This run uses the IHP SG13G2 PDK with a modified .lib file. The gates' delay, capacitance and power values were changed, so the results differ from those of the original IHP SG13G2. The other PDK files (.lef, .gds, wire RC) are unchanged.

$ cat src/rtl/i2c_reg_reader_pkg.sv
// Shared definitions for the I2C register reader: FSM state encoding,
// error-code values reported on o_err_code, and the I2C R/W address bit.
package i2c_reg_reader_pkg;

  typedef enum logic [3:0] {
    IDLE     = 4'd0,
    W_START  = 4'd1,
    W_ADDR   = 4'd2,
    W_REG    = 4'd3,
    W_WAIT   = 4'd4,
    R_START  = 4'd5,
    R_ADDR   = 4'd6,
    R_NBYTES = 4'd7,
    R_DATA   = 4'd8,
    DONE     = 4'd9,
    ERR      = 4'd10
  } state_e;

  localparam logic [1:0] ERR_NONE    = 2'b00;
  localparam logic [1:0] ERR_NAK     = 2'b01;
  localparam logic [1:0] ERR_TIMEOUT = 2'b10;

  localparam logic RW_WRITE = 1'b0;
  localparam logic RW_READ  = 1'b1;

endpackage

$ cat src/rtl/i2c_stall_timer.sv
// Stall watchdog for the register reader.
// Ports: i_clk/i_rst clock and async reset; i_clear zeroes the count;
// i_enable counts one stalled cycle; o_expired flags the stalled cycle
// that reaches TIMEOUT_CYCLES.
module i2c_stall_timer #(
  parameter int unsigned TIMEOUT_CYCLES = 65535
) (
  input  logic i_clk,
  input  logic i_rst,
  input  logic i_clear,
  input  logic i_enable,
  output logic o_expired
);

  localparam int unsigned CNT_W = (TIMEOUT_CYCLES > 1) ? $clog2(TIMEOUT_CYCLES) : 1;

  logic [CNT_W-1:0] cnt_q, cnt_d;

  // Expiry is the TIMEOUT_CYCLES-th consecutive stalled cycle.
  assign o_expired = i_enable && (cnt_q == CNT_W'(TIMEOUT_CYCLES - 1));

  // Clear wins; hold at the limit so the count never wraps.
  always_comb begin
    cnt_d = cnt_q;
    if (i_clear) begin
      cnt_d = '0;
    end else if (i_enable && !o_expired) begin
      cnt_d = cnt_q + CNT_W'(1);
    end
  end

  always_ff @(posedge i_clk or posedge i_rst) begin
    if (i_rst) begin
      cnt_q <= '0;
    end else begin
      cnt_q <= cnt_d;
    end
  end

endmodule

$ cat src/rtl/i2c_reg_reader.sv
// I2C register reader: writes a register pointer to a device, then (if
// nbytes != 0) issues a repeated-start read and streams the bytes out.
// Ports: i_clk/i_rst; command handshake (i_cmd_*, o_cmd_ready); master
// control (o_start, address, nbytes, write-data streams, read-data stream,
// i_nak); response stream (o_rsp_*); status (o_done, o_err, o_err_code).
module i2c_reg_reader
  import i2c_reg_reader_pkg::*;
#(
  parameter int unsigned DATA_DEPTH     = 8,
  parameter int unsigned TIMEOUT_CYCLES = 65535
) (
  input  logic                  i_clk,
  input  logic                  i_rst,
  input  logic                  i_cmd_valid,
  output logic                  o_cmd_ready,
  input  logic [6:0]            i_cmd_dev_addr,
  input  logic [DATA_DEPTH-1:0] i_cmd_reg_addr,
  input  logic [DATA_DEPTH-1:0] i_cmd_nbytes,
  output logic                  o_start,
  output logic [DATA_DEPTH-1:0] o_addr_bits,
  output logic                  o_addr_valid,
  input  logic                  i_addr_ready,
  output logic [DATA_DEPTH-1:0] o_nbytes_bits,
  output logic                  o_nbytes_valid,
  input  logic                  i_nbytes_ready,
  output logic [DATA_DEPTH-1:0] o_data_write_bits,
  output logic                  o_data_write_valid,
  input  logic                  i_data_write_ready,
  input  logic [DATA_DEPTH-1:0] i_data_read_bits,
  input  logic                  i_data_read_valid,
  output logic                  o_data_read_ready,
  input  logic                  i_nak,
  output logic [DATA_DEPTH-1:0] o_rsp_bits,
  output logic                  o_rsp_valid,
  input  logic                  i_rsp_ready,
  output logic                  o_rsp_last,
  output logic                  o_done,
  output logic                  o_err,
  output logic [1:0]            o_err_code
);

  state_e                state_q, state_d;
  logic [6:0]            dev_q, dev_d;
  logic [DATA_DEPTH-1:0] reg_q, reg_d;
  logic [DATA_DEPTH-1:0] nbytes_q, nbytes_d;
  logic [DATA_DEPTH-1:0] remain_q, remain_d;
  logic [1:0]            err_code_q, err_code_d;

  logic cmd_xfer, addr_xfer, nb_xfer, wr_xfer, rd_xfer, rsp_xfer, any_xfer;
  logic active, stall_expired, stall_clear, nak_abort, tmo_abort;

  assign cmd_xfer  = i_cmd_valid && o_cmd_ready;
  assign addr_xfer = o_addr_valid && i_addr_ready;
  assign nb_xfer   = o_nbytes_valid && i_nbytes_ready;
  assign wr_xfer   = o_data_write_valid && i_data_write_ready;
  assign rd_xfer   = i_data_read_valid && o_data_read_ready;
  assign rsp_xfer  = o_rsp_valid && i_rsp_ready;
  assign any_xfer  = cmd_xfer || addr_xfer || nb_xfer || wr_xfer || rd_xfer || rsp_xfer;

  // States in which NAK or a stall may abort the transaction.
  assign active = (state_q != IDLE) && (state_q != DONE) && (state_q != ERR);

  assign stall_clear = any_xfer || (state_d != state_q);

  i2c_stall_timer #(
    .TIMEOUT_CYCLES (TIMEOUT_CYCLES)
  ) u_stall_timer (
    .i_clk     (i_clk),
    .i_rst     (i_rst),
    .i_clear   (stall_clear),
    .i_enable  (state_q != IDLE),
    .o_expired (stall_expired)
  );

  // State register.
  always_ff @(posedge i_clk or posedge i_rst) begin
    if (i_rst) begin
      state_q <= IDLE;
    end else begin
      state_q <= state_d;
    end
  end

  // Next-state logic; aborts override normal progress, NAK before timeout.
  always_comb begin
    state_d   = state_q;
    nak_abort = 1'b0;
    tmo_abort = 1'b0;
    unique case (state_q)
      IDLE:     if (cmd_xfer)  state_d = W_START;
      W_START:                 state_d = W_ADDR;
      W_ADDR:   if (addr_xfer) state_d = W_REG;
      W_REG:    if (wr_xfer)   state_d = W_WAIT;
      W_WAIT:   if (i_addr_ready) state_d = (nbytes_q != '0) ? R_START : DONE;
      R_START:                 state_d = R_ADDR;
      R_ADDR:   if (addr_xfer) state_d = R_NBYTES;
      R_NBYTES: if (nb_xfer)   state_d = R_DATA;
      R_DATA:   if (rsp_xfer && (remain_q == DATA_DEPTH'(1))) state_d = DONE;
      DONE:                    state_d = IDLE;
      ERR:                     state_d = IDLE;
      default:                 state_d = IDLE;
    endcase
    if (active) begin
      if (i_nak) begin
        nak_abort = 1'b1;
        state_d   = ERR;
      end else if (stall_expired && (state_d == state_q) && !rsp_xfer) begin
        tmo_abort = 1'b1;
        state_d   = ERR;
      end
    end
  end

  // Command latches, remaining-byte counter and error code.
  always_comb begin
    dev_d      = dev_q;
    reg_d      = reg_q;
    nbytes_d   = nbytes_q;
    remain_d   = remain_q;
    err_code_d = err_code_q;
    if (cmd_xfer) begin
      dev_d      = i_cmd_dev_addr;
      reg_d      = i_cmd_reg_addr;
      nbytes_d   = i_cmd_nbytes;
      err_code_d = ERR_NONE;
    end
    if (nb_xfer) begin
      remain_d = nbytes_q;
    end else if (rsp_xfer) begin
      remain_d = remain_q - DATA_DEPTH'(1);
    end
    if (nak_abort) begin
      err_code_d = ERR_NAK;
    end else if (tmo_abort) begin
      err_code_d = ERR_TIMEOUT;
    end
  end

  always_ff @(posedge i_clk or posedge i_rst) begin
    if (i_rst) begin
      dev_q      <= '0;
      reg_q      <= '0;
      nbytes_q   <= '0;
      remain_q   <= '0;
      err_code_q <= ERR_NONE;
    end else begin
      dev_q      <= dev_d;
      reg_q      <= reg_d;
      nbytes_q   <= nbytes_d;
      remain_q   <= remain_d;
      err_code_q <= err_code_d;
    end
  end

  assign o_err_code = err_code_q;

  // Output decode; R_DATA is a combinational pass-through to the response port.
  always_comb begin
    o_cmd_ready        = 1'b0;
    o_start            = 1'b0;
    o_addr_bits        = '0;
    o_addr_valid       = 1'b0;
    o_nbytes_bits      = '0;
    o_nbytes_valid     = 1'b0;
    o_data_write_bits  = '0;
    o_data_write_valid = 1'b0;
    o_data_read_ready  = 1'b0;
    o_rsp_bits         = '0;
    o_rsp_valid        = 1'b0;
    o_rsp_last         = 1'b0;
    o_done             = 1'b0;
    o_err              = 1'b0;
    unique case (state_q)
      IDLE:    o_cmd_ready = 1'b1;
      W_START, R_START: o_start = 1'b1;
      W_ADDR: begin
        o_addr_valid = 1'b1;
        o_addr_bits  = DATA_DEPTH'({dev_q, RW_WRITE});
      end
      W_REG: begin
        o_data_write_valid = 1'b1;
        o_data_write_bits  = reg_q;
      end
      R_ADDR: begin
        o_addr_valid = 1'b1;
        o_addr_bits  = DATA_DEPTH'({dev_q, RW_READ});
      end
      R_NBYTES: begin
        o_nbytes_valid = 1'b1;
        o_nbytes_bits  = nbytes_q;
      end
      R_DATA: begin
        o_rsp_bits        = i_data_read_bits;
        o_rsp_valid       = i_data_read_valid && !i_nak;
        o_data_read_ready = i_rsp_ready;
        o_rsp_last        = (remain_q == DATA_DEPTH'(1));
      end
      DONE:    o_done = 1'b1;
      ERR:     o_err  = 1'b1;
      default: ;
    endcase
  end

endmodule

$ cat config.mk
export PLATFORM = ihp-sg13g2
export DESIGN_NAME = i2c_reg_reader
export DESIGN_NICKNAME = d
export VERILOG_FILES = /design/src/rtl/i2c_reg_reader_pkg.sv /design/src/rtl/i2c_stall_timer.sv /design/src/rtl/i2c_reg_reader.sv
export SDC_FILE = /design/constraint.sdc
export NUM_CORES = 1
export LEC_CHECK = 0
export ABC_AREA = 1
export BUFFER_PORTS_ARGS = -buffer_cell sg13g2_buf_2
export CAP_MARGIN = 20
export CORE_MARGIN = 30
export CORE_UTILIZATION = 59
export DETAILED_ROUTE_END_ITERATION = 7
export LIB_FILES = /design/modified/sg13g2_stdcell_typ_1p20V_25C.lib
export MAX_ROUTING_LAYER = Metal4
export PLACE_DENSITY = 0.95
export SLEW_MARGIN = 10
export SYNTH_ARGS = -nofsm -noshare
export SYNTH_HDL_FRONTEND = slang
export SYNTH_SLANG_ARGS = --single-unit
$ cat constraint.sdc
create_clock -name i_clk -period 1.4 [get_ports i_clk]
set_input_delay 0.14 -clock i_clk [delete_from_list [all_inputs] [get_ports i_clk]]
set_output_delay 0.14 -clock i_clk [all_outputs]
set_load 0.005 [all_outputs]
$ cat ihp-sg13g2_excerpts/config.mk
# Some lines of ihp-sg13g2/config.mk
# The design's config.mk overrides what is set with ?=.
export DONT_USE_CELLS += \
sg13g2_lgcp_1 \
sg13g2_sighold \
sg13g2_slgcp_1 \
sg13g2_dfrbp_2
export IO_PLACER_V ?= Metal2
export IO_PLACER_H ?= Metal3
export MIN_ROUTING_LAYER    ?= Metal2
export MAX_ROUTING_LAYER    ?= Metal5
$ cat ihp-sg13g2_excerpts/tech.lef
# Some lines of ihp-sg13g2/lef/sg13g2_tech.lef
LAYER Metal2
  TYPE ROUTING ;
  DIRECTION VERTICAL ;
  PITCH 0.48 ;
  WIDTH 0.20 ;
END Metal2
LAYER Metal3
  TYPE ROUTING ;
  DIRECTION HORIZONTAL ;
  PITCH 0.42 ;
  WIDTH 0.20 ;
END Metal3
LAYER Metal4
  TYPE ROUTING ;
  DIRECTION VERTICAL ;
  PITCH 0.48 ;
  WIDTH 0.20 ;
END Metal4
LAYER Metal5
  TYPE ROUTING ;
  DIRECTION HORIZONTAL ;
  PITCH 0.42 ;
  WIDTH 0.20 ;
END Metal5
# Some lines of ihp-sg13g2/lef/sg13g2_stdcell.lef
SITE CoreSite
  CLASS CORE ;
  SIZE 0.48 BY 3.78 ;
END CoreSite
$ cat ihp-sg13g2_excerpts/setRC.tcl
# Some lines of ihp-sg13g2/setRC.tcl
# Resistance in kohm and capacitance in pF, per um of wire. Final timing uses extracted values instead.
set_layer_rc -layer Metal2 -resistance 2.53519E-03 -capacitance 1.69121E-04
set_layer_rc -layer Metal3 -resistance 1.54329E-03 -capacitance 1.82832E-04
set_layer_rc -layer Metal4 -resistance 6.31424E-04 -capacitance 1.66454E-04
set_layer_rc -layer Metal5 -resistance 6.84051E-04 -capacitance 8.57431E-05
set_wire_rc -signal -resistance 2.07259E-03 -capacitance 1.73072E-04
set_wire_rc -clock -resistance 2.48603E-03 -capacitance 1.44812E-04
$ cat ihp-sg13g2_excerpts/modified/cells.lib
/* modified .lib: these are not the original PDK's values */
/* An excerpt, not the whole library; the values are the modified ones that the flow read. It holds,
   for a selection of cell families, the type with the most instances after synthesis of run 1. Some
   cells of the worst setup path after layout of run 1 are included. Some of that path's arcs have
   their delay table, with only the index points near the path's slews and loads. Of an arc's
   conditions, only those that set its delay on the path are kept. The other tables are samples, cut
   to their first index points. Other cells, attributes and tables are omitted. */
/* /design/modified/sg13g2_stdcell_typ_1p20V_25C.lib (modified) */
library (sg13g2_stdcell_typ_1p20V_25C) {
  delay_model : table_lookup;
  capacitive_load_unit (1,pf);
  leakage_power_unit : "1pW";
  time_unit : "1ns";
  voltage_unit : "1V";
  nom_voltage : 1.2;
  power_lut_template (POWER_7x7ds1) {
    variable_1 : input_transition_time;
    variable_2 : total_output_net_capacitance;
  }
  lu_table_template (TIMING_DELAY_7x7ds1) {
    variable_1 : input_net_transition;
    variable_2 : total_output_net_capacitance;
  }
  power_lut_template (passive_POWER_7x1ds1) {
    variable_1 : input_transition_time;
  }
  cell (sg13g2_a21oi_1) {
    area : 9.072;
    cell_leakage_power : 61.8176;
    pin (Y) {
      direction : "output";
      function : "!((A1*A2)+B1)";
      max_capacitance : 0.3;
      timing () {
        related_pin : "A2";
        timing_sense : negative_unate;
        timing_type : combinational;
        cell_fall (TIMING_DELAY_7x7ds1) {
          index_1 ("0.0966, 0.174");
          index_2 ("0.001, 0.0234, 0.039");
          values ( \
            "0.0514929, 0.124664, 0.170488", \
            "0.0649337, 0.147625, 0.195294" \
          );
        }
      }
    }
    pin (A1) {
      direction : "input";
      capacitance : 0.00250155;
    }
    pin (A2) {
      direction : "input";
      capacitance : 0.00253108;
    }
    pin (B1) {
      direction : "input";
      capacitance : 0.00238898;
    }
  }
  cell (sg13g2_and2_1) {
    area : 9.072;
    cell_leakage_power : 92.1987;
    pin (X) {
      direction : "output";
      function : "(A*B)";
      max_capacitance : 0.3;
      timing () {
        related_pin : "A";
        timing_sense : positive_unate;
        timing_type : combinational;
        cell_rise (TIMING_DELAY_7x7ds1) {
          index_1 ("0.0186, 0.0966");
          index_2 ("0.001, 0.0234");
          values ( \
            "0.0629826, 0.128328", \
            "0.0935628, 0.159833" \
          );
        }
      }
    }
    pin (A) {
      direction : "input";
      capacitance : 0.00289852;
    }
    pin (B) {
      direction : "input";
      capacitance : 0.00289118;
    }
  }
  cell (sg13g2_buf_1) {
    area : 7.2576;
    cell_leakage_power : 123.555;
    pin (X) {
      direction : "output";
      function : "A";
      max_capacitance : 0.3;
      timing () {
        related_pin : "A";
        timing_sense : positive_unate;
        timing_type : combinational;
        cell_fall (TIMING_DELAY_7x7ds1) {
          index_1 ("0.0186, 0.0966, 0.174");
          index_2 ("0.039, 0.0648, 0.108");
          values ( \
            "0.0956586, 0.134113, 0.198418", \
            "0.118647, 0.157132, 0.221445", \
            "0.13301, 0.171597, 0.235884" \
          );
        }
      }
    }
    pin (A) {
      direction : "input";
      capacitance : 0.00208232;
    }
  }
  cell (sg13g2_dfrbpq_1) {
    area : 48.9888;
    cell_leakage_power : 581.988;
    pin (Q) {
      direction : "output";
      function : "IQ";
      max_capacitance : 0.3;
      timing () {
        related_pin : "CLK";
        timing_sense : non_unate;
        timing_type : rising_edge;
        cell_fall (TIMING_DELAY_7x7ds1) {
          index_1 ("0.0186, 0.0966");
          index_2 ("0.0234, 0.039");
          values ( \
            "0.127562, 0.148676", \
            "0.15058, 0.171778" \
          );
        }
      }
    }
    pin (CLK) {
      direction : "input";
      capacitance : 0.00235423;
      internal_power () {
        rise_power (passive_POWER_7x1ds1) {
          index_1 ("0.0186, 0.0966");
          values ( \
            "0.0111573, 0.0107671" \
          );
        }
      }
    }
    pin (D) {
      direction : "input";
      capacitance : 0.00120668;
    }
    pin (RESET_B) {
      direction : "input";
      capacitance : 0.00432366;
    }
    ff (IQ,IQN) {
      clear : "RESET_B'";
      clocked_on : "CLK";
      next_state : "D";
    }
  }
  cell (sg13g2_inv_1) {
    area : 5.4432;
    cell_leakage_power : 65.5233;
    pin (Y) {
      direction : "output";
      function : "!(A)";
      max_capacitance : 0.3;
      timing () {
        related_pin : "A";
        timing_sense : negative_unate;
        timing_type : combinational;
        cell_rise (TIMING_DELAY_7x7ds1) {
          index_1 ("0.0186, 0.0966, 0.174");
          index_2 ("0.001, 0.0234");
          values ( \
            "0.0148066, 0.0611258", \
            "0.02868, 0.0917129", \
            "0.0356107, 0.115942" \
          );
        }
      }
    }
    pin (A) {
      direction : "input";
      capacitance : 0.00240866;
    }
  }
  cell (sg13g2_nand2_1) {
    area : 7.2576;
    cell_leakage_power : 79.6207;
    pin (Y) {
      direction : "output";
      function : "!(A*B)";
      max_capacitance : 0.3;
      internal_power () {
        related_pin : "B";
        rise_power (POWER_7x7ds1) {
          index_1 ("0.0186, 0.0966");
          index_2 ("0.001, 0.0234");
          values ( \
            "0.00147698, 0.00158869", \
            "0.00136147, 0.00148561" \
          );
        }
      }
    }
    pin (A) {
      direction : "input";
      capacitance : 0.00236646;
    }
    pin (B) {
      direction : "input";
      capacitance : 0.00244206;
    }
  }
  cell (sg13g2_nand3_1) {
    area : 9.072;
    pin (Y) {
      direction : "output";
      function : "!(A*B*C)";
      max_capacitance : 0.3;
      timing () {
        related_pin : "A";
        timing_sense : negative_unate;
        timing_type : combinational;
        cell_rise (TIMING_DELAY_7x7ds1) {
          index_1 ("0.0186, 0.0966, 0.174, 0.3294");
          index_2 ("0.001, 0.0234, 0.039");
          values ( \
            "0.0194701, 0.0679343, 0.100796", \
            "0.0374636, 0.1006, 0.134518", \
            "0.0463923, 0.126557, 0.164384", \
            "0.058116, 0.167005, 0.214478" \
          );
        }
      }
    }
    pin (A) {
      direction : "input";
      capacitance : 0.00236141;
    }
    pin (B) {
      direction : "input";
      capacitance : 0.00246778;
    }
    pin (C) {
      direction : "input";
      capacitance : 0.00244292;
    }
  }
  cell (sg13g2_nor2_1) {
    area : 7.2576;
    cell_leakage_power : 66.3388;
    pin (Y) {
      direction : "output";
      function : "!(A+B)";
      max_capacitance : 0.3;
      timing () {
        related_pin : "B";
        timing_sense : negative_unate;
        timing_type : combinational;
        cell_rise (TIMING_DELAY_7x7ds1) {
          index_1 ("0.0186, 0.0966");
          index_2 ("0.001, 0.0234");
          values ( \
            "0.0269372, 0.127592", \
            "0.0443219, 0.154423" \
          );
        }
      }
      internal_power () {
        related_pin : "B";
        rise_power (POWER_7x7ds1) {
          index_1 ("0.0186, 0.0966, 0.174");
          index_2 ("0.001, 0.0234");
          values ( \
            "0.00165321, 0.00196243", \
            "0.00159147, 0.00177497", \
            "0.00170552, 0.0017586" \
          );
        }
      }
    }
    pin (A) {
      direction : "input";
      capacitance : 0.00261498;
    }
    pin (B) {
      direction : "input";
      capacitance : 0.00251039;
    }
  }
  cell (sg13g2_o21ai_1) {
    area : 9.072;
    cell_leakage_power : 73.4512;
    pin (Y) {
      direction : "output";
      function : "!((A1+A2)*B1)";
      max_capacitance : 0.3;
      timing () {
        related_pin : "B1";
        timing_sense : negative_unate;
        timing_type : combinational;
        when : "(!A1 * A2)";
        cell_rise (TIMING_DELAY_7x7ds1) {
          index_1 ("0.0186, 0.0966, 0.174");
          index_2 ("0.001, 0.0234");
          values ( \
            "0.0144162, 0.0571247", \
            "0.0274956, 0.0809908", \
            "0.0343818, 0.100898" \
          );
        }
      }
    }
    pin (A1) {
      direction : "input";
      capacitance : 0.00387728;
    }
    pin (A2) {
      direction : "input";
      capacitance : 0.00384169;
    }
    pin (B1) {
      direction : "input";
      capacitance : 0.00369107;
    }
  }
  cell (sg13g2_or2_1) {
    area : 9.072;
    cell_leakage_power : 91.916;
    pin (X) {
      direction : "output";
      function : "(A+B)";
      max_capacitance : 0.3;
      timing () {
        related_pin : "A";
        timing_sense : positive_unate;
        timing_type : combinational;
        cell_rise (TIMING_DELAY_7x7ds1) {
          index_1 ("0.0186, 0.0966");
          index_2 ("0.001, 0.0234");
          values ( \
            "0.0293107, 0.0636173", \
            "0.0486358, 0.0832146" \
          );
        }
      }
    }
    pin (A) {
      direction : "input";
      capacitance : 0.00269094;
    }
    pin (B) {
      direction : "input";
      capacitance : 0.00250386;
    }
  }
  cell (sg13g2_xnor2_1) {
    area : 14.5152;
    cell_leakage_power : 107.122;
    pin (Y) {
      direction : "output";
      function : "!(A^B)";
      max_capacitance : 0.3;
      timing () {
        related_pin : "A";
        timing_sense : non_unate;
        timing_type : combinational;
        cell_rise (TIMING_DELAY_7x7ds1) {
          index_1 ("0.0186, 0.0966");
          index_2 ("0.001, 0.0234");
          values ( \
            "0.0429729, 0.147268", \
            "0.0647309, 0.172681" \
          );
        }
      }
    }
    pin (A) {
      direction : "input";
      capacitance : 0.00528448;
    }
    pin (B) {
      direction : "input";
      capacitance : 0.00478301;
    }
  }
}
(results with the modified .lib)
======== Word level (Yosys, flattened, before mapping) ========
Index checks and enable logic that the tools add are counted.
W data, S select, Z words.
storage, ports and cells
  input port bits ......................... 40
  output and inout port bits .............. 44
  logic and storage cells ................. 94
  ROM bits ................................ 0
  memory bits (writable) .................. 0
  latch bits .............................. 0
  register bits after elaboration ......... 53
  memories kept ........................... 0
cells by class
  magnitude comparators ................... 0
  divide/modulo/power cells ............... 0
  multipliers ............................. 0
  add/subtract/negate cells ............... 2
  multiplexer cells ....................... 38
  eq/ne operators ......................... 16
  shift operators ......................... 0
  bitwise gates (word level) .............. 0
  reduce and logical (&&, ||, !) cells .... 31
operator list
  operator                 count
  $mux W4                  11
  $mux W8                  5
  $pmux W4 S9              1
  $mux W16                 2
  $add A16 B1 Y16 const B  1
  $eq A16 B16 Y1 const B   1
  $eq A4 B3 Y1 const B     4
  $pmux W8 S2              1
  $mux W1                  15
  $logic_and A1 B1 Y1      14
  $eq A4 B4 Y1 const B     3
  $eq A4 B2 Y1 const B     2
  $eq A8 B1 Y1 const B     1
  $ne A4 B4 Y1 const B     2
  $reduce_bool A8 Y1       1
  $sub A8 B1 Y8 const B    1
  $logic_or A1 B1 Y1       6
  $mux W2                  3
  $eq A4 B1 Y1 const B     1
  $eq A4 B4 Y1             1
  $logic_not A4 Y1         1
  $ne A4 B4 Y1             1
  $reduce_bool A2 Y1       2
  $reduce_bool A4 Y1       1
  3 further kinds          6

======== Logic depth before layout (Yosys ltp) ========
Gate-level depths: netlist of run 1.
  word-level depth ........................ 16
  depth in mapped cells ................... 18
  mapped depth without buffers ............ 17

======== Cells and area by module ========
A second synthesis of run 1 with hierarchy kept.
second synthesis, totals
  cell total of the unflattened synthesis .. 435
  area total of the unflattened synthesis .. 5,575.6 um^2
by module, submodules not included
  module           cells an instance  area each (um^2)  instances  seq. area each (um^2)
  i2c_reg_reader   318                3,997.1           1          1,812.6
  i2c_stall_timer  117                1,578.5           1          783.8

======== Worst setup path after synthesis of run 1 ========
OpenSTA, ideal clock, no wires.
  path kind ............................... register to register
  start ................................... reg state_q[1]
  end ..................................... reg u_stall_timer.cnt_q[8]
  buffers on the path ..................... 1
  slack ................................... 430 ps
  clock period less this slack ............ 970 ps
  stages on the path, launching flop included .. 17
  setup time .............................. 70 ps
  required time ........................... 1,330 ps
  arrival time ............................ 900 ps
  path through ............................ dfrbpq_1 -> nor2_2 -> nand3_1 -> nor2_2 -> nand2_2 -> nand2_2 -> nor2_2 -> nand2_2 -> nand3_1 -> nand3_1 -> nand2_1 -> nand2_2 -> nand2_2 -> nor2_2 -> nand2_2 -> buf_8 -> nor2b_2
between the ends
  word-level cells in the longest chain between the ends .. 15
  elaborated cells on any way between the ends .. 55
  those cells by class .................... eq/ne (12); mux (18); reduce/logical (25)
ends and longest elaborated chain
  item                                                          RTL line                                                          text
  start: declaration                                            i2c_reg_reader.sv:42                                              state_e state_q, state_d;
  start signal: assignment                                      i2c_reg_reader.sv:80                                              state_q <= state_d;
  $eq A4 B3 Y1, or another cell as far along                    i2c_reg_reader.sv:89, i2c_reg_reader.sv:173
  $reduce_or A2 Y1 (no line) / $mux W1 (equally long branches)  -
  $mux W1 / $logic_and A1 B1 Y1 (equally long branches)         i2c_reg_reader.sv:173, i2c_reg_reader.sv:57
  $logic_and A1 B1 Y1 (on tied branches)                        i2c_reg_reader.sv:53, i2c_reg_reader.sv:98
  $mux W4 (on tied branches)                                    i2c_reg_reader.sv:96, i2c_reg_reader.sv:92, i2c_reg_reader.sv:98
  $pmux W4 S9                                                   i2c_reg_reader.sv:89                                              unique case (state_q)
  $eq A4 B4 Y1                                                  i2c_reg_reader.sv:107                                             end else if (stall_expired && (state_d == state_q) && !rsp_xfer) begin
  $logic_and A1 B1 Y1 (2 in series)                             i2c_reg_reader.sv:107
  $mux W4                                                       i2c_reg_reader.sv:107
  $mux W4                                                       i2c_reg_reader.sv:104                                             if (i_nak) begin
  $mux W4                                                       i2c_reg_reader.sv:103                                             if (active) begin
  $ne A4 B4 Y1                                                  i2c_reg_reader.sv:63                                              assign stall_clear = any_xfer || (state_d != state_q);
  $logic_or A1 B1 Y1                                            i2c_reg_reader.sv:63
  $mux W16 / $reduce_bool A2 Y1 (equally long branches)         -
  end signal: assignment                                        i2c_stall_timer.sv:36                                             cnt_q <= cnt_d;
  end: declaration                                              i2c_stall_timer.sv:17                                             logic [CNT_W-1:0] cnt_q, cnt_d;
Parallel ways exist; a longest one is shown, timed or not.
A chain may end at the register's enable or synchronous reset.

======== Worst setup path after layout of run 1 ========
  start ................................... reg state_q[0]
  end ..................................... reg u_stall_timer.cnt_q[14]
The elaborated chain is that of the path after synthesis.

======== Use of the excerpt's cells after synthesis of run 1 ========
cells by type
  library cell      count  area of all instances (um^2)
  nand2_1           67     486.3
  nor2_1            66     479.0
  inv_1             62     337.5
  dfrbpq_1          53     2,596.4
  o21ai_1           37     335.7
  nand3_1           18     163.3
  a21oi_1           13     117.9
  xnor2_1           7      101.6
  buf_1             6      43.5
  or2_1             2      18.1
  and2_1            1      9.1
  other types (14)  79     859.9
  total             411    5,548.3

======== Worst setup path after layout of run 1, arc by arc ========
With extracted wires. A load is pins plus wire; the timer also models wire resistance, so a delay can differ from the table's value at that load.
launch
  path kind ............................... register to register
  clock arrival at the launching flip-flop .. 0.1448 ns
arcs
  library cell  arc       transitions   input wire delay (ns)  slew at the input (ns)  output load (pF)  arc delay (ns)  arrival at the output (ns)
  dfrbpq_1      CLK to Q  rise to fall  0.0000                 0.0326                  0.0278            0.1374          0.2822
  inv_1         A to Y    fall to rise  0.0002                 0.0555                  0.0155            0.0563          0.3388
  nand2_1       A to Y    rise to fall  0.0001                 0.0539                  0.0167            0.0853          0.4242
  nor2_1        B to Y    fall to rise  0.0003                 0.0822                  0.0144            0.1056          0.5300
  a21oi_1       A2 to Y   rise to fall  0.0001                 0.1054                  0.0148            0.0988          0.6289
  o21ai_1       B1 to Y   fall to rise  0.0003                 0.0763                  0.0121            0.0492          0.6784
  nor2_2        A to Y    rise to fall  0.0001                 0.0828                  0.0084            0.0438          0.7224
  nand2_2       A to Y    fall to rise  0.0001                 0.0270                  0.0075            0.0245          0.7470
  nand3_1       C to Y    rise to fall  0.0001                 0.0265                  0.0204            0.1348          0.8819
  nand3_1       A to Y    fall to rise  0.0002                 0.1421                  0.0092            0.0693          0.9513
  nand2_2       A to Y    rise to fall  0.0001                 0.0537                  0.0073            0.0397          0.9911
  nand2_1       A to Y    fall to rise  0.0000                 0.0297                  0.0032            0.0245          1.0157
  nand2_1       A to Y    rise to fall  0.0000                 0.0247                  0.0058            0.0396          1.0553
  nor2_2        B to Y    fall to rise  0.0000                 0.0335                  0.0070            0.0410          1.0964
  nand2_2       B to Y    rise to fall  0.0001                 0.0363                  0.0142            0.0519          1.1484
  buf_1         A to X    fall to fall  0.0002                 0.0409                  0.0467            0.1128          1.2614
  nor2b_1       A to Y    fall to rise  0.0014                 0.1000                  0.0030            0.0546          1.3173
at the end point
  arrival time ............................ 1.3174 ns
  required time ........................... 1.4690 ns
  slack ................................... 0.1517 ns

(results with the modified .lib)
==> Flow_metrics.wiki, run 1 <==
{| class="wikitable"
! Metric !! Value
|-
| Worst EP required || ~1.5 ns
|-
| Via count of the first global-routing pass || between 2000 and 3000
|-
| Count of maximum capacitance violations || 0
|-
| Quantity of hold-fixing buffers added after cts || 0
|-
| DRC violation count after routing || 0
|-
| Final critical delay including setup and external delays || roughly 1.2 ns
|-
| Drt wl/cell || between 20 and 25 µm
|-
| Core Box Area || between 0.009 and 0.01 mm²
|-
| Cell area after synthesis || around 0.0055 mm²
|-
| Setup fix buffers added after clock tree synthesis || 0
|-
| Area growth syn-to-layout || 17.89%
|-
| Fmax || about 800 MHz
|-
| Inserted Diodes || 0
|-
| CTS sink count || between 50 and 60
|-
| Clock-pin slew reported for the worst setup and hold paths after clock tree synthesis || about 0.030 ns
|-
| Global Route Usage Sum || approximately a tenth
|-
| Gate count of the mapped netlist || 411
|-
| Total Negative Setup Slacks || 0 ns
|-
| Dpl cells || 509
|-
| Clock buffers created by TritonCTS || 9
|-
| Clock H-tree levels || 3
|-
| Latest clock arrival within the worst-skew pair || 0.14 ns
|-
| Top-level port count || 84
|-
| Post-cts repair resize count || 0
|-
| Power per cell area || around 740 mW/mm²
|-
| Vert. Die Dim || approximately 160 µm
|-
| Finish-stage setup viols || 0
|-
| Critical register-to-register path startpoint || state_q[0]
|-
| GR Overflow Total || 0
|-
| Critical hold path startpoint || i_cmd_nbytes[2]
|-
| Deepest clock path buffer count || 2
|-
| Crit-path max FO || 8
|-
| Share of cells above drive strength 1 || roughly a quarter
|-
| Most area-consuming cells after synthesis || dfrbpq_1 (47%), nand2_1 (8.8%), nor2_1 (8.6%)
|-
| Critical Path Source || state_q[0]
|-
| Final Hold Fails || 0
|-
| Pin count of the biggest net entering global routing || 9
|-
| Worst max-slew margin expressed relative to the limit || between 90% and 100%
|-
| Endpoint class of the critical path || flip-flop
|-
| Tap cells || 0
|-
| Biggest area consumer among synthesized cells || dfrbpq_1
|-
| Setup crit start kind || flip-flop
|-
| Final-layout fill cell count || roughly 440
|-
| Routed Antenna Nets || 0
|-
| Final cell count without fillers || about 520
|-
| IO buf count || 83
|-
| Sequential-to-total area share from yosys stat || between 40% and 50%
|-
| Type of the worst setup path || reg2reg
|-
| Worst slack, placed || 0.1887 ns
|-
| Initial DRT Pass Iterations || 4
|-
| Routed vias/inst || ~5.7
|-
| First-pass GRT wire length || about 19000 µm
|-
| DIE AREA || about 0.025 mm²
|-
| TritonCTS clock tree || built
|-
| Warnings from Yosys || 1
|-
| Max-slew violation count || 0
|-
| Vias post-DR || a little under 3000
|-
| Routed wire length || 12650 µm
|-
| Synth unique cells || 25
|-
| Starting DRC count in detailed routing || 257
|-
| Fraction of post-synthesis cell area in the top cell type by area || a little under half
|-
| Cell chosen for the clock root || buf_4
|-
| Hold Path Class || in2reg
|-
| Final worst-path setup slack || 0.1517 ns
|-
| Pins over their fanout limit || 0
|-
| Starting density of the core || ~60%
|-
| Floorplan row count || 25
|-
| Detail Placement HPWL || between 10000 and 15000 µm
|-
| Outcome || complete, no violations
|-
| Total of flip-flops plus latches after synthesis || 53
|-
| Number of nets produced by synthesis || 451
|-
| Worst setup skew after layout || around 0.0029 ns
|-
| Peak ir drop on the vdd network || 7225 µV
|-
| Number of nets in the layout || between 500 and 600
|-
| Data arrival time of the worst path || roughly 1.3 ns
|-
| Routability cong. || approximately 0.73
|-
| Number of antenna violations at the first check in global routing || 0
|-
| Die span in x || approximately 160 µm
|-
| Setup repair after global routing missed its margin || false
|-
| Fraction of the cycle the final worst path needs || 89.17%
|-
| Syn avg cell area || 13.50 µm²
|-
| Slew of the pin with the lowest slew margin || roughly 0.16 ns
|-
| Reported leakage power || roughly 0.16 µW
|}
==> critical path: stages (launching register included) <==
cell and delay [ns]:
dfrbpq_1 0.14, inv_1 0.06, nand2_1 0.09, nor2_1 0.11, a21oi_1 0.10, o21ai_1 0.05, nor2_2 0.04, nand2_2 0.02
nand3_1 0.13, nand3_1 0.07, nand2_2 0.04, nand2_1 0.02, nand2_1 0.04, nor2_2 0.04, nand2_2 0.05, buf_1 0.11
nor2b_1 0.05
==> worst paths after layout <==
kind                                            to  cells after the start  slack [ns]
max                        u_stall_timer.cnt_q[14]                     16        0.15
min                                    nbytes_q[2]                      3         0.1
max reg2reg                u_stall_timer.cnt_q[14]                     16        0.15
min reg2reg                               dev_q[1]                      2        0.18
max in group asynchronous                 dev_q[4]                      5        0.83
min in group asynchronous                 reg_q[1]                      2        0.15
==> Yosys cell counts <==
master	count
nand2_1	67
nor2_1	66
inv_1	62
dfrbpq_1	53
o21ai_1	37
nor2b_1	21
nand3_1	18
a21oi_1	13
nand2_2	12
nor2b_2	11
nor2_2	7
xnor2_1	7
buf_1	6
nand4_1	5
nor3_1	5
a22oi_1	4
xor2_1	4
nand2b_1	3
nor4_1	3
or2_1	2
a21o_1	1
a221oi_1	1
and2_1	1
buf_8	1
inv_4	1
==> layout make-up <==
| class | count | area [µm²] | share of cell area [%] |
|---|---|---|---|
| sequential | 53 | 2596 | 39.69 |
| multi-input combinational | 288 | 2537 | 38.78 |
| timing repair buffer | 105 | 912.6 | 13.95 |
| inverter | 63 | 348.4 | 5.326 |
| clock buffer | 9 | 130.6 | 1.997 |
| clock inverter | 3 | 16.33 | 0.2497 |
==> metal layers <==
layer	vias to the layer above	part of all wire, %	wire length (µm)	GRT usage [%]
Metal2	1326	55	6999	18.97
Metal4	0	5.1	642	0.1491
Metal5	-	0	0	-
Metal1	1545	-	-	-
Metal3	104	40	5008	9.900
==> state kept, by name, indices dropped and copies added, names as in the netlist <==
register / count
remain_q: 8
o_err_code: 2
u_stall_timer.cnt_q: 16
reg_q: 8
state_q: 4
nbytes_q: 8
dev_q: 7
==> report_power, final <==
part,total [µW],switching (µW),internal [µW]
Sequential,2910,164,2740
Combinational,1450,969,478
Clock,485,297,187
Total,4840,1430,3410
==> logic make-up after synthesis <==
group	synth area share [%]
xor+xnor	2.878
flops	46.80
buf+inv	7.489
compound gates	9.448
simple gates	33.39
==> cell usage in the layout (no fill, tap or decap) <==
| cell | Yosys | final |
|---|---|---|
| or2_1 | 2 | 2 |
| a21o_1 | 1 | 1 |
| buf_1 | 6 | 22 |
| nor2b_1 | 21 | 21 |
| nand2_2 | 12 | 12 |
| nand2b_1 | 3 | 3 |
| a221oi_1 | 1 | 1 |
| dfrbpq_1 | 53 | 53 |
| a21oi_1 | 13 | 13 |
| nor2_2 | 7 | 7 |
| o21ai_1 | 37 | 37 |
| nor2b_2 | 11 | 11 |
| inv_4 | 1 | 1 |
| buf_2 | 0 | 83 |
| nor4_1 | 3 | 3 |
| nor2_1 | 66 | 66 |
| a22oi_1 | 4 | 4 |
| nand4_1 | 5 | 5 |
| nor3_1 | 5 | 5 |
| nand3_1 | 18 | 18 |
| inv_1 | 62 | 65 |
| xnor2_1 | 7 | 7 |
| nand2_1 | 67 | 67 |
| and2_1 | 1 | 1 |
| buf_4 | 0 | 9 |
| xor2_1 | 4 | 4 |
==> stage by stage <==
step,power (µW),hold slack [ns],cell area (µm²),util (%)
final,4839,0.09543,6541,71.74
after global routing,5122,0.07992,6541,71.74
after floorplan,3839,0.1641,5548,-
after detailed placement,4348,0.1733,6394,70.13
after CTS,4851,0.08664,6541,71.74
after global placement,4261,0.1712,6394,70.13
(Power assumes the default switching activity.)
==> run 2, diff against run 1 <==
--- a/config.mk
+++ b/config.mk
@@ -9,11 +9,11 @@
 export BUFFER_PORTS_ARGS = -buffer_cell sg13g2_buf_2
 export CAP_MARGIN = 20
 export CORE_MARGIN = 30
-export CORE_UTILIZATION = 59
+export CORE_UTILIZATION = 35
 export DETAILED_ROUTE_END_ITERATION = 7
 export LIB_FILES = /design/modified/sg13g2_stdcell_typ_1p20V_25C.lib
 export MAX_ROUTING_LAYER = Metal4
-export PLACE_DENSITY = 0.95
+export PLACE_DENSITY = 0.67
 export SLEW_MARGIN = 10
 export SYNTH_ARGS = -nofsm -noshare
 export SYNTH_HDL_FRONTEND = slang
(results with the modified .lib)
==> run 2 against run 1 <==
Effect of this change:
- sequential power is essentially flat
- register-to-register slack gained 0.02 ns
- design area barely moved
- clock skew increased by 0.0026 ns
- sequential share of layout area hardly changed
- routed wire length down 2.7%
- via count down 4.3%
- non-clock buffer count did not move
==> Flow_metrics.wiki, run 2 (synthesized netlist as in run 1, its figures left out) <==
{| class="wikitable"
! Metric !! Value
|-
| Reg with most FFs || u_stall_timer.cnt_q
|-
| Share of the core filled with cells || 41.88% (-30 points)
|-
| Routed wire length || 12310 µm (-2.7%)
|-
| Latest clock arrival within the worst-skew pair || 0.14 ns (about the same)
|-
| Vias post-DR || 2847 (-4.3%)
|-
| Final worst-path setup slack || 0.1766 ns (+0.02489 ns)
|-
| Global Route Usage Sum || 6.588% (-3.1 points)
|-
| Worst setup skew after layout || 0.005532 ns (+0.002593 ns)
|-
| Routed vias/inst || 5.464 (-4.3%)
|-
| Via count of the first global-routing pass || 2878 (-1.2%)
|-
| Fmax || 817.4 MHz (+2.0%)
|-
| Outcome || complete, no violations
|-
| Pins over their fanout limit || 0 (unchanged)
|-
| Worst slack, placed || 0.1552 ns (-0.03347 ns)
|-
| Routability cong. || 0.7400 (+1.9%)
|-
| Setup repair after global routing missed its margin || false
|-
| TritonCTS clock tree || built
|-
| Crit-path max FO || 6 (-2)
|-
| Standard cell with the maximum stage delay on the critical path || dfrbpq_1
|-
| Pin count of the biggest net entering global routing || 9 (unchanged)
|-
| Slew of the pin with the lowest slew margin || 0.1706 ns (+0.01078 ns)
|-
| Floorplan row count || 33 (+32%)
|-
| Max-slew violation count || 0 (unchanged)
|-
| Share of cells above drive strength 1 || 23.99% (+0.38 points)
|-
| CP delay by family, top || simple AND/OR/NAND/NOR gates
|-
| Core Box Area || 0.01563 mm² (+71%)
|-
| Most common library cell in the layout ignoring fill and taps || buf_2
|-
| Starting DRC count in detailed routing || 113 (-56%)
|-
| Reported leakage power || 0.4180 µW (+170%)
|-
| Tap cells || 0 (unchanged)
|-
| Crit path cell chain || nand2_1, nor2_1, nand2_1, nand2_1, nor2_1, nor2_1, nand2_1, nor2_1, nand3_1, nand3_1, nand2_1, nand2_2, nand2_2, nor2_2, nand2_2, buf_1, nor2b_1
|-
| Number of antenna violations at the first check in global routing || 0 (unchanged)
|-
| Starting density of the core || 35.50% (-25 points)
|-
| Cell repeated most along the worst path || nand2_1
|-
| Drt wl/cell || 23.63 µm (-2.7%)
|-
| Type of the worst setup path || reg2reg
|-
| Setup fix buffers added after clock tree synthesis || 0 (unchanged)
|-
| Max FFs per register || 16 (unchanged)
|-
| Clock buffers created by TritonCTS || 9 (unchanged)
|-
| Power per cell area || 733.9 mW/mm² (-0.80%)
|-
| Worst max-slew margin expressed relative to the limit || 93.20% (-0.43 points)
|-
| Count of maximum capacitance violations || 0 (unchanged)
|-
| Initial DRT Pass Iterations || 4 (unchanged)
|-
| Inserted Diodes || 0 (unchanged)
|-
| DIE AREA || 0.03456 mm² (+40%)
|-
| CTS sink count || 53 (unchanged)
|-
| Routed Antenna Nets || 0 (unchanged)
|-
| Finish-stage setup viols || 0 (unchanged)
|-
| Total Negative Setup Slacks || 0 ns (unchanged)
|-
| Fin Hold WS || 0.09859 ns (+0.003156 ns)
|-
| Endpoint class of the critical path || flip-flop
|-
| Data arrival time of the worst path || 1.29 ns (-0.03 ns)
|-
| Dpl cells || 509 (unchanged)
|-
| Setup crit start kind || flip-flop
|-
| DRC violation count after routing || 0 (unchanged)
|-
| Peak ir drop on the vdd network || 8505 µV (+18%)
|-
| Top-level port count || 84 (unchanged)
|-
| Die span in x || 185.9 µm (+18%)
|-
| Final critical delay including setup and external delays || 1.223 ns (-0.02489 ns)
|-
| Deepest clock path buffer count || 2 (unchanged)
|-
| Final cell count without fillers || 521 (unchanged)
|-
| IO buf count || 83 (unchanged)
|-
| Commonest cells after routing, fill and taps aside || buf_2 (84), nand2_1 (67), nor2_1 (66), inv_1 (65), dfrbpq_1 (52)
|-
| Clock H-tree levels || 3 (unchanged)
|-
| Area growth syn-to-layout || 17.95% (about the same)
|-
| GR Overflow Total || 0 (unchanged)
|-
| Buffers & Inverters on Critical Path || 1 (-1)
|-
| First-pass GRT wire length || 18460 µm (-4.4%)
|-
| Number of nets in the layout || 560 (unchanged)
|-
| Cell chosen for the clock root || buf_4
|-
| Final-layout fill cell count || 1003 (+130%)
|-
| Highest cell delay on the worst timing path || 0.15 ns (about the same)
|-
| Hold Path Class || in2reg
|-
| Final Hold Fails || 0 (unchanged)
|-
| Vert. Die Dim || 185.9 µm (+18%)
|-
| Detail Placement HPWL || 10410 µm (-0.65%)
|-
| Fraction of the cycle the final worst path needs || 87.39% (-1.8 points)
|-
| Clock-pin slew reported for the worst setup and hold paths after clock tree synthesis || 0.03 ns (about the same)
|-
| Worst EP required || 1.47 ns (about the same)
|}
==> run 2: cell count changes in the layout (fill, tap and decap cells not counted) <==
| cell | before | now |
|---|---|---|
| buf_1 | 22 | 21 |
| buf_2 | 83 | 84 |
| dfrbpq_1 | 53 | 52 |
| dfrbpq_2 | 0 | 1 |
==> run 2: final timing paths <==
kind,from,endpoint,slack (ns),depth (start not counted)
setup / recovery,state_q[2],u_stall_timer.cnt_q[14],0.18,17
hold / removal,i_cmd_reg_addr[4],reg_q[4],0.1,3
setup reg to reg,state_q[2],u_stall_timer.cnt_q[14],0.18,17
hold reg to reg,reg_q[2],reg_q[2],0.18,2
max in group asynchronous,i_rst,remain_q[4],0.98,4
min in group asynchronous,i_rst,reg_q[1],0.14,2
==> run 2: repair_timing <==
| item | CTS | global route |
|---|---|---|
| hold buffers | 0 | 0 |
| resized for setup | 0 | 2 |
| endpoints found under the setup margin | 0 | 5 |
==> run 2: through the flow <==
| stage | total power [µW] | instance area (µm²) |
|---|---|---|
| 6_report | 4803 | 6545 |
| 5_1_grt | 5118 | 6545 |
| 4_1_cts | 4848 | 6541 |
| 3_5_place_dp | 4351 | 6394 |
| 3_3_place_gp | 4320 | 6394 |
| 2_1_floorplan | 3839 | 5548 |
==> run 2: layout make-up <==
cell class | instances | area (µm²) | area share [%]
Multi-Input combinational cell | 288 | 2537 | 38.76
Clock inverter | 3 | 16.33 | 0.2495
Clock buffer | 9 | 130.6 | 1.996
Sequential cell | 53 | 2598 | 39.70
Inverter | 63 | 348.4 | 5.323
Timing Repair Buffer | 105 | 914.5 | 13.97
==> run 2: power breakdown <==
part	internal, µW	switching, µW	total (µW)
Clock	187	289	477
Combinational	481	948	1430
Sequential	2750	151	2900
Total	3410	1390	4800
==> run 2: worst min-delay path: cells and delay by family <==
kind | cells | cell delay (ns)
buffers and inverters | 1 | 0.04
AOI/OAI and AO/OA | 1 | 0.02
and+or+nand+nor | 1 | 0.03
==> run 2: per-layer routing <==
layer / share of wire (%) / up-vias / routed length [µm] / GRT usage (%)
Metal3: 46 / 58 / 5610 / 7.677
Metal2: 52 / 1245 / 6405 / 11.72
Metal1: - / 1544 / - / -
Metal4: 2.4 / 0 / 298 / 0.06469
Metal5: 0 / - / 0 / -
==> run 3, diff against run 2 <==
--- a/config.mk
+++ b/config.mk
@@ -17,4 +17,5 @@
 export SLEW_MARGIN = 10
 export SYNTH_ARGS = -nofsm -noshare
 export SYNTH_HDL_FRONTEND = slang
+export SYNTH_HIERARCHICAL = 1
 export SYNTH_SLANG_ARGS = --single-unit
(results with the modified .lib)
==> run 3 against run 2 <==
Effect of this change:
- sequential power hardly changed
- clock power is 1% higher
- clock-buffer cell count stayed put
- combinational power hardly changed
- sequential share of layout area is 0.69 points lower
- design area is 1.9% higher
- clock skew hardly changed
- critical path type unchanged
- global-route usage is 0.34 points higher
- largest cell class unchanged
- routed wire length is 5.4% higher
- final cell count is 5.8% higher
- critical path depth is 2 higher
==> Flow_metrics.wiki, run 3 <==
{| class="wikitable"
! Metric !! Value
|-
| Outcome || complete, no violations
|-
| Max FFs per register || 16 (unchanged)
|-
| Worst Hold End || dev_q[1]
|-
| Starting density of the core || 35.54% (+0.038 points)
|-
| Deepest clock path buffer count || 2 (unchanged)
|-
| Reported leakage power || 0.4158 µW (-0.54%)
|-
| Core Box Area || 0.01569 mm² (+0.38%)
|-
| Via count of the first global-routing pass || 3161 (+9.8%)
|-
| Pin count of the biggest net entering global routing || 9 (unchanged)
|-
| Max-slew violation count || 0 (unchanged)
|-
| Standard cell with the maximum stage delay on the critical path || dfrbpq_2
|-
| Die span in x || 186.2 µm (+0.17%)
|-
| Buffers & Inverters on Critical Path || 2 (+1)
|-
| Warnings from Yosys || 4 (+3)
|-
| Most area-consuming cells after synthesis || dfrbpq_1 (47%), nand2_1 (10%), o21ai_1 (9.6%)
|-
| Syn avg cell area || 12.82 µm² (-5.1%)
|-
| Crit path cell chain || nor2_2, nand2_2, nand3_1, nor3_2, nand2b_1, nor2_2, o21ai_1, nor2_1, nand3_1, nor2_2, nand3_1, nand3_1, nand3_1, a21oi_2, nand2_2, inv_1, nand2_2, buf_2, o21ai_1
|-
| Hold Path Class || in2reg
|-
| Endpoint class of the critical path || flip-flop
|-
| Most common library cell in the layout ignoring fill and taps || buf_2
|-
| Peak ir drop on the vdd network || 12120 µV (+42%)
|-
| Fmax || 795.5 MHz (-2.7%)
|-
| Dpl cells || 536 (+5.3%)
|-
| Area growth syn-to-layout || 19.62%
|-
| Crit-path max FO || 8 (+2)
|-
| Critical hold path startpoint || i_cmd_dev_addr[1]
|-
| Gate count of the mapped netlist || 435 (+5.8%)
|-
| Worst reg-to-reg path cell count || 19 (+2)
|-
| Vert. Die Dim || 186.2 µm (+0.17%)
|-
| Fraction of post-synthesis cell area in the top cell type by area || 46.57% (-0.23 points)
|-
| Count of maximum capacitance violations || 0 (unchanged)
|-
| Highest cell delay on the worst timing path || 0.13 ns (-0.02 ns)
|-
| Cell repeated most along the worst path || nand3_1
|-
| Final Hold Fails || 0 (unchanged)
|-
| Top-level port count || 84 (unchanged)
|-
| Pins over their fanout limit || 0 (unchanged)
|-
| Number of nets produced by synthesis || 475 (+5.3%)
|-
| CTS sink count || 53 (unchanged)
|-
| Routed vias/inst || 5.539 (+1.4%)
|-
| CP delay by family, top || simple AND/OR/NAND/NOR gates
|-
| Share of the core filled with cells || 42.52% (+0.64 points)
|-
| Tap cells || 0 (unchanged)
|-
| Biggest area consumer among synthesized cells || dfrbpq_1
|-
| Drt wl/cell || 23.55 µm (-0.35%)
|-
| Slew of the pin with the lowest slew margin || 0.2080 ns (+0.03741 ns)
|-
| Final critical delay including setup and external delays || 1.257 ns (+0.03368 ns)
|-
| Clock buffers created by TritonCTS || 9 (unchanged)
|-
| DRC violation count after routing || 0 (unchanged)
|-
| Finish-stage setup viols || 0 (unchanged)
|-
| Fin Hold WS || 0.09149 ns (-0.007100 ns)
|-
| Total Negative Setup Slacks || 0 ns (unchanged)
|-
| GR Overflow Total || 0 (unchanged)
|-
| Floorplan row count || 33 (unchanged)
|-
| Clock-pin slew reported for the worst setup and hold paths after clock tree synthesis || 0.03 ns (about the same)
|-
| Setup slack on the worst flop-to-flop path || 0.14 ns (-0.03 ns)
|-
| Total of flip-flops plus latches after synthesis || 53 (unchanged)
|-
| Type of the worst setup path || reg2reg
|-
| Fraction of the cycle the final worst path needs || 89.79% (+2.4 points)
|-
| Commonest cells after routing, fill and taps aside || buf_2 (84), inv_1 (80), nand2_1 (78), nor2_1 (60), o21ai_1 (59)
|-
| Synth unique cells || 24 (-4.0%)
|-
| Power per cell area || 721.1 mW/mm² (-1.7%)
|-
| Clock H-tree levels || 3 (unchanged)
|-
| IO buf count || 83 (unchanged)
|-
| Final cell count without fillers || 551 (+5.8%)
|-
| Most used standard cells in the synthesized netlist || nand2_1 (80), inv_1 (77), nor2_1 (64)
|-
| Number of nets in the layout || 590 (+5.4%)
|-
| TritonCTS clock tree || built
|-
| Inserted Diodes || 0 (unchanged)
|-
| Endpoint of the lowest-slack register-to-register path || u_stall_timer/cnt_q[4]
|-
| Worst setup skew after layout || 0.005433 ns (-0.00009959 ns)
|-
| Setup crit start kind || flip-flop
|-
| Detail Placement HPWL || 10910 µm (+4.7%)
|-
| Cell chosen for the clock root || buf_4
|-
| Vias post-DR || 3052 (+7.2%)
|-
| Sequential-to-total area share from yosys stat || 46.57% (-0.23 points)
|-
| Initial DRT Pass Iterations || 4 (unchanged)
|-
| Number of antenna violations at the first check in global routing || 0 (unchanged)
|-
| Latest clock arrival within the worst-skew pair || 0.15 ns (about the same)
|-
| Worst hold path stage count || 3 (unchanged)
|-
| DIE AREA || 0.03468 mm² (+0.33%)
|-
| Routed Antenna Nets || 0 (unchanged)
|-
| Worst max-slew margin expressed relative to the limit || 91.70% (-1.5 points)
|-
| Cell area after synthesis || 0.005576 mm² (+0.49%)
|-
| Global Route Usage Sum || 6.929% (+0.34 points)
|-
| Worst EP required || 1.47 ns (about the same)
|-
| Data arrival time of the worst path || 1.33 ns (+0.04 ns)
|-
| Critical register-to-register path startpoint || state_q[0]
|-
| Share of cells above drive strength 1 || 21.96% (-2.0 points)
|-
| Starting DRC count in detailed routing || 98 (-13%)
|-
| Reg with most FFs || u_stall_timer/cnt_q
|-
| Routability cong. || 0.7294 (-1.4%)
|-
| Prevailing post-synth register cell || dfrbpq_1
|-
| Routed wire length || 12980 µm (+5.4%)
|-
| First-pass GRT wire length || 19560 µm (+6.0%)
|-
| Most common cell in the synthesized netlist || nand2_1
|}
## run 3: changes by cell type after synthesis, sizes merged, moves of 6 or more
cell / previous run / this run
nor2b: 32 / 15
o21ai: 37 / 59
inv: 63 / 77
nand3: 18 / 37
nand2: 79 / 88
xnor2: 7 / 1
## run 3: cell type report
cell class	count	area, µm²
multi-input cells	296	2522
inverters	77	419.1
fillers	1025	9018
flip-flops and latches	53	2602
clock inverters	3	16.33
repair buffers	113	979.8
clock buffers	9	130.6
## run 3: per-layer routing
metal   up-vias  track usage [%]  routed length, µm
Metal5        -                -                  0
Metal4        0           0.1164                518
Metal3       81            8.336               5951
Metal2     1338            11.94               6506
Metal1     1633                -                  -
## run 3: repair_timing
item / CTS / global route
resized for setup: 0 / 11
hold buffers: 0 / 0
setup buffers: 0 / 3
endpoints found under the setup margin: 0 / 16
## run 3: worst register-to-register path: stages (launching register included)
cell and delay, ns:
dfrbpq_2 0.13, nor2_2 0.05, nand2_2 0.03, nand3_1 0.07, nor3_2 0.05, nand2b_1 0.05, nor2_2 0.05, o21ai_1 0.03
nor2_1 0.05, nand3_1 0.07, nor2_2 0.05, nand3_1 0.11, nand3_1 0.05, nand3_1 0.06, a21oi_2 0.06, nand2_2 0.04
inv_1 0.05, nand2_2 0.05, buf_2 0.08, o21ai_1 0.06
## run 3: power breakdown
| group | total [µW] | internal, µW | switching, µW |
|---|---|---|---|
| sequential | 2910 | 2760 | 150 |
| clock | 482 | 187 | 294 |
| combinational | 1420 | 480 | 940 |
| total | 4810 | 3420 | 1380 |
## run 3: per-stage QoR
stage          area (µm²)  worst slack, ns  total power (µW)
5_1_grt              6670       -0.0002002              5136
3_5_place_dp         6465          0.04019              4323
3_3_place_gp         6465           0.1179              4281
4_1_cts              6612          0.02827              4822
2_1_floorplan        5576           0.2111              3772
6_report             6670           0.1429              4809
## run 3: cells by family (layout without fill, tap and decap cells)
group,count (synthesis),after routing,share of synthesized area [%]
flops,53,53,46.57
buf+inv,86,202,8.721
simple gates,223,223,32.35
xor+xnor,1,1,0.2603
compound gates,72,72,12.10
## run 3: how the worst max path moves through the flow
stage / to / start / cells past startpoint
floorplan: u_stall_timer/cnt_q[1] / state_q[1] / 19
global placement: u_stall_timer/cnt_q[8] / state_q[0] / 19
detailed placement: u_stall_timer/cnt_q[8] / state_q[0] / 19
CTS: u_stall_timer/cnt_q[4] / state_q[0] / 19
global route: u_stall_timer/cnt_q[9] / state_q[1] / 19
finish: u_stall_timer/cnt_q[4] / state_q[0] / 19
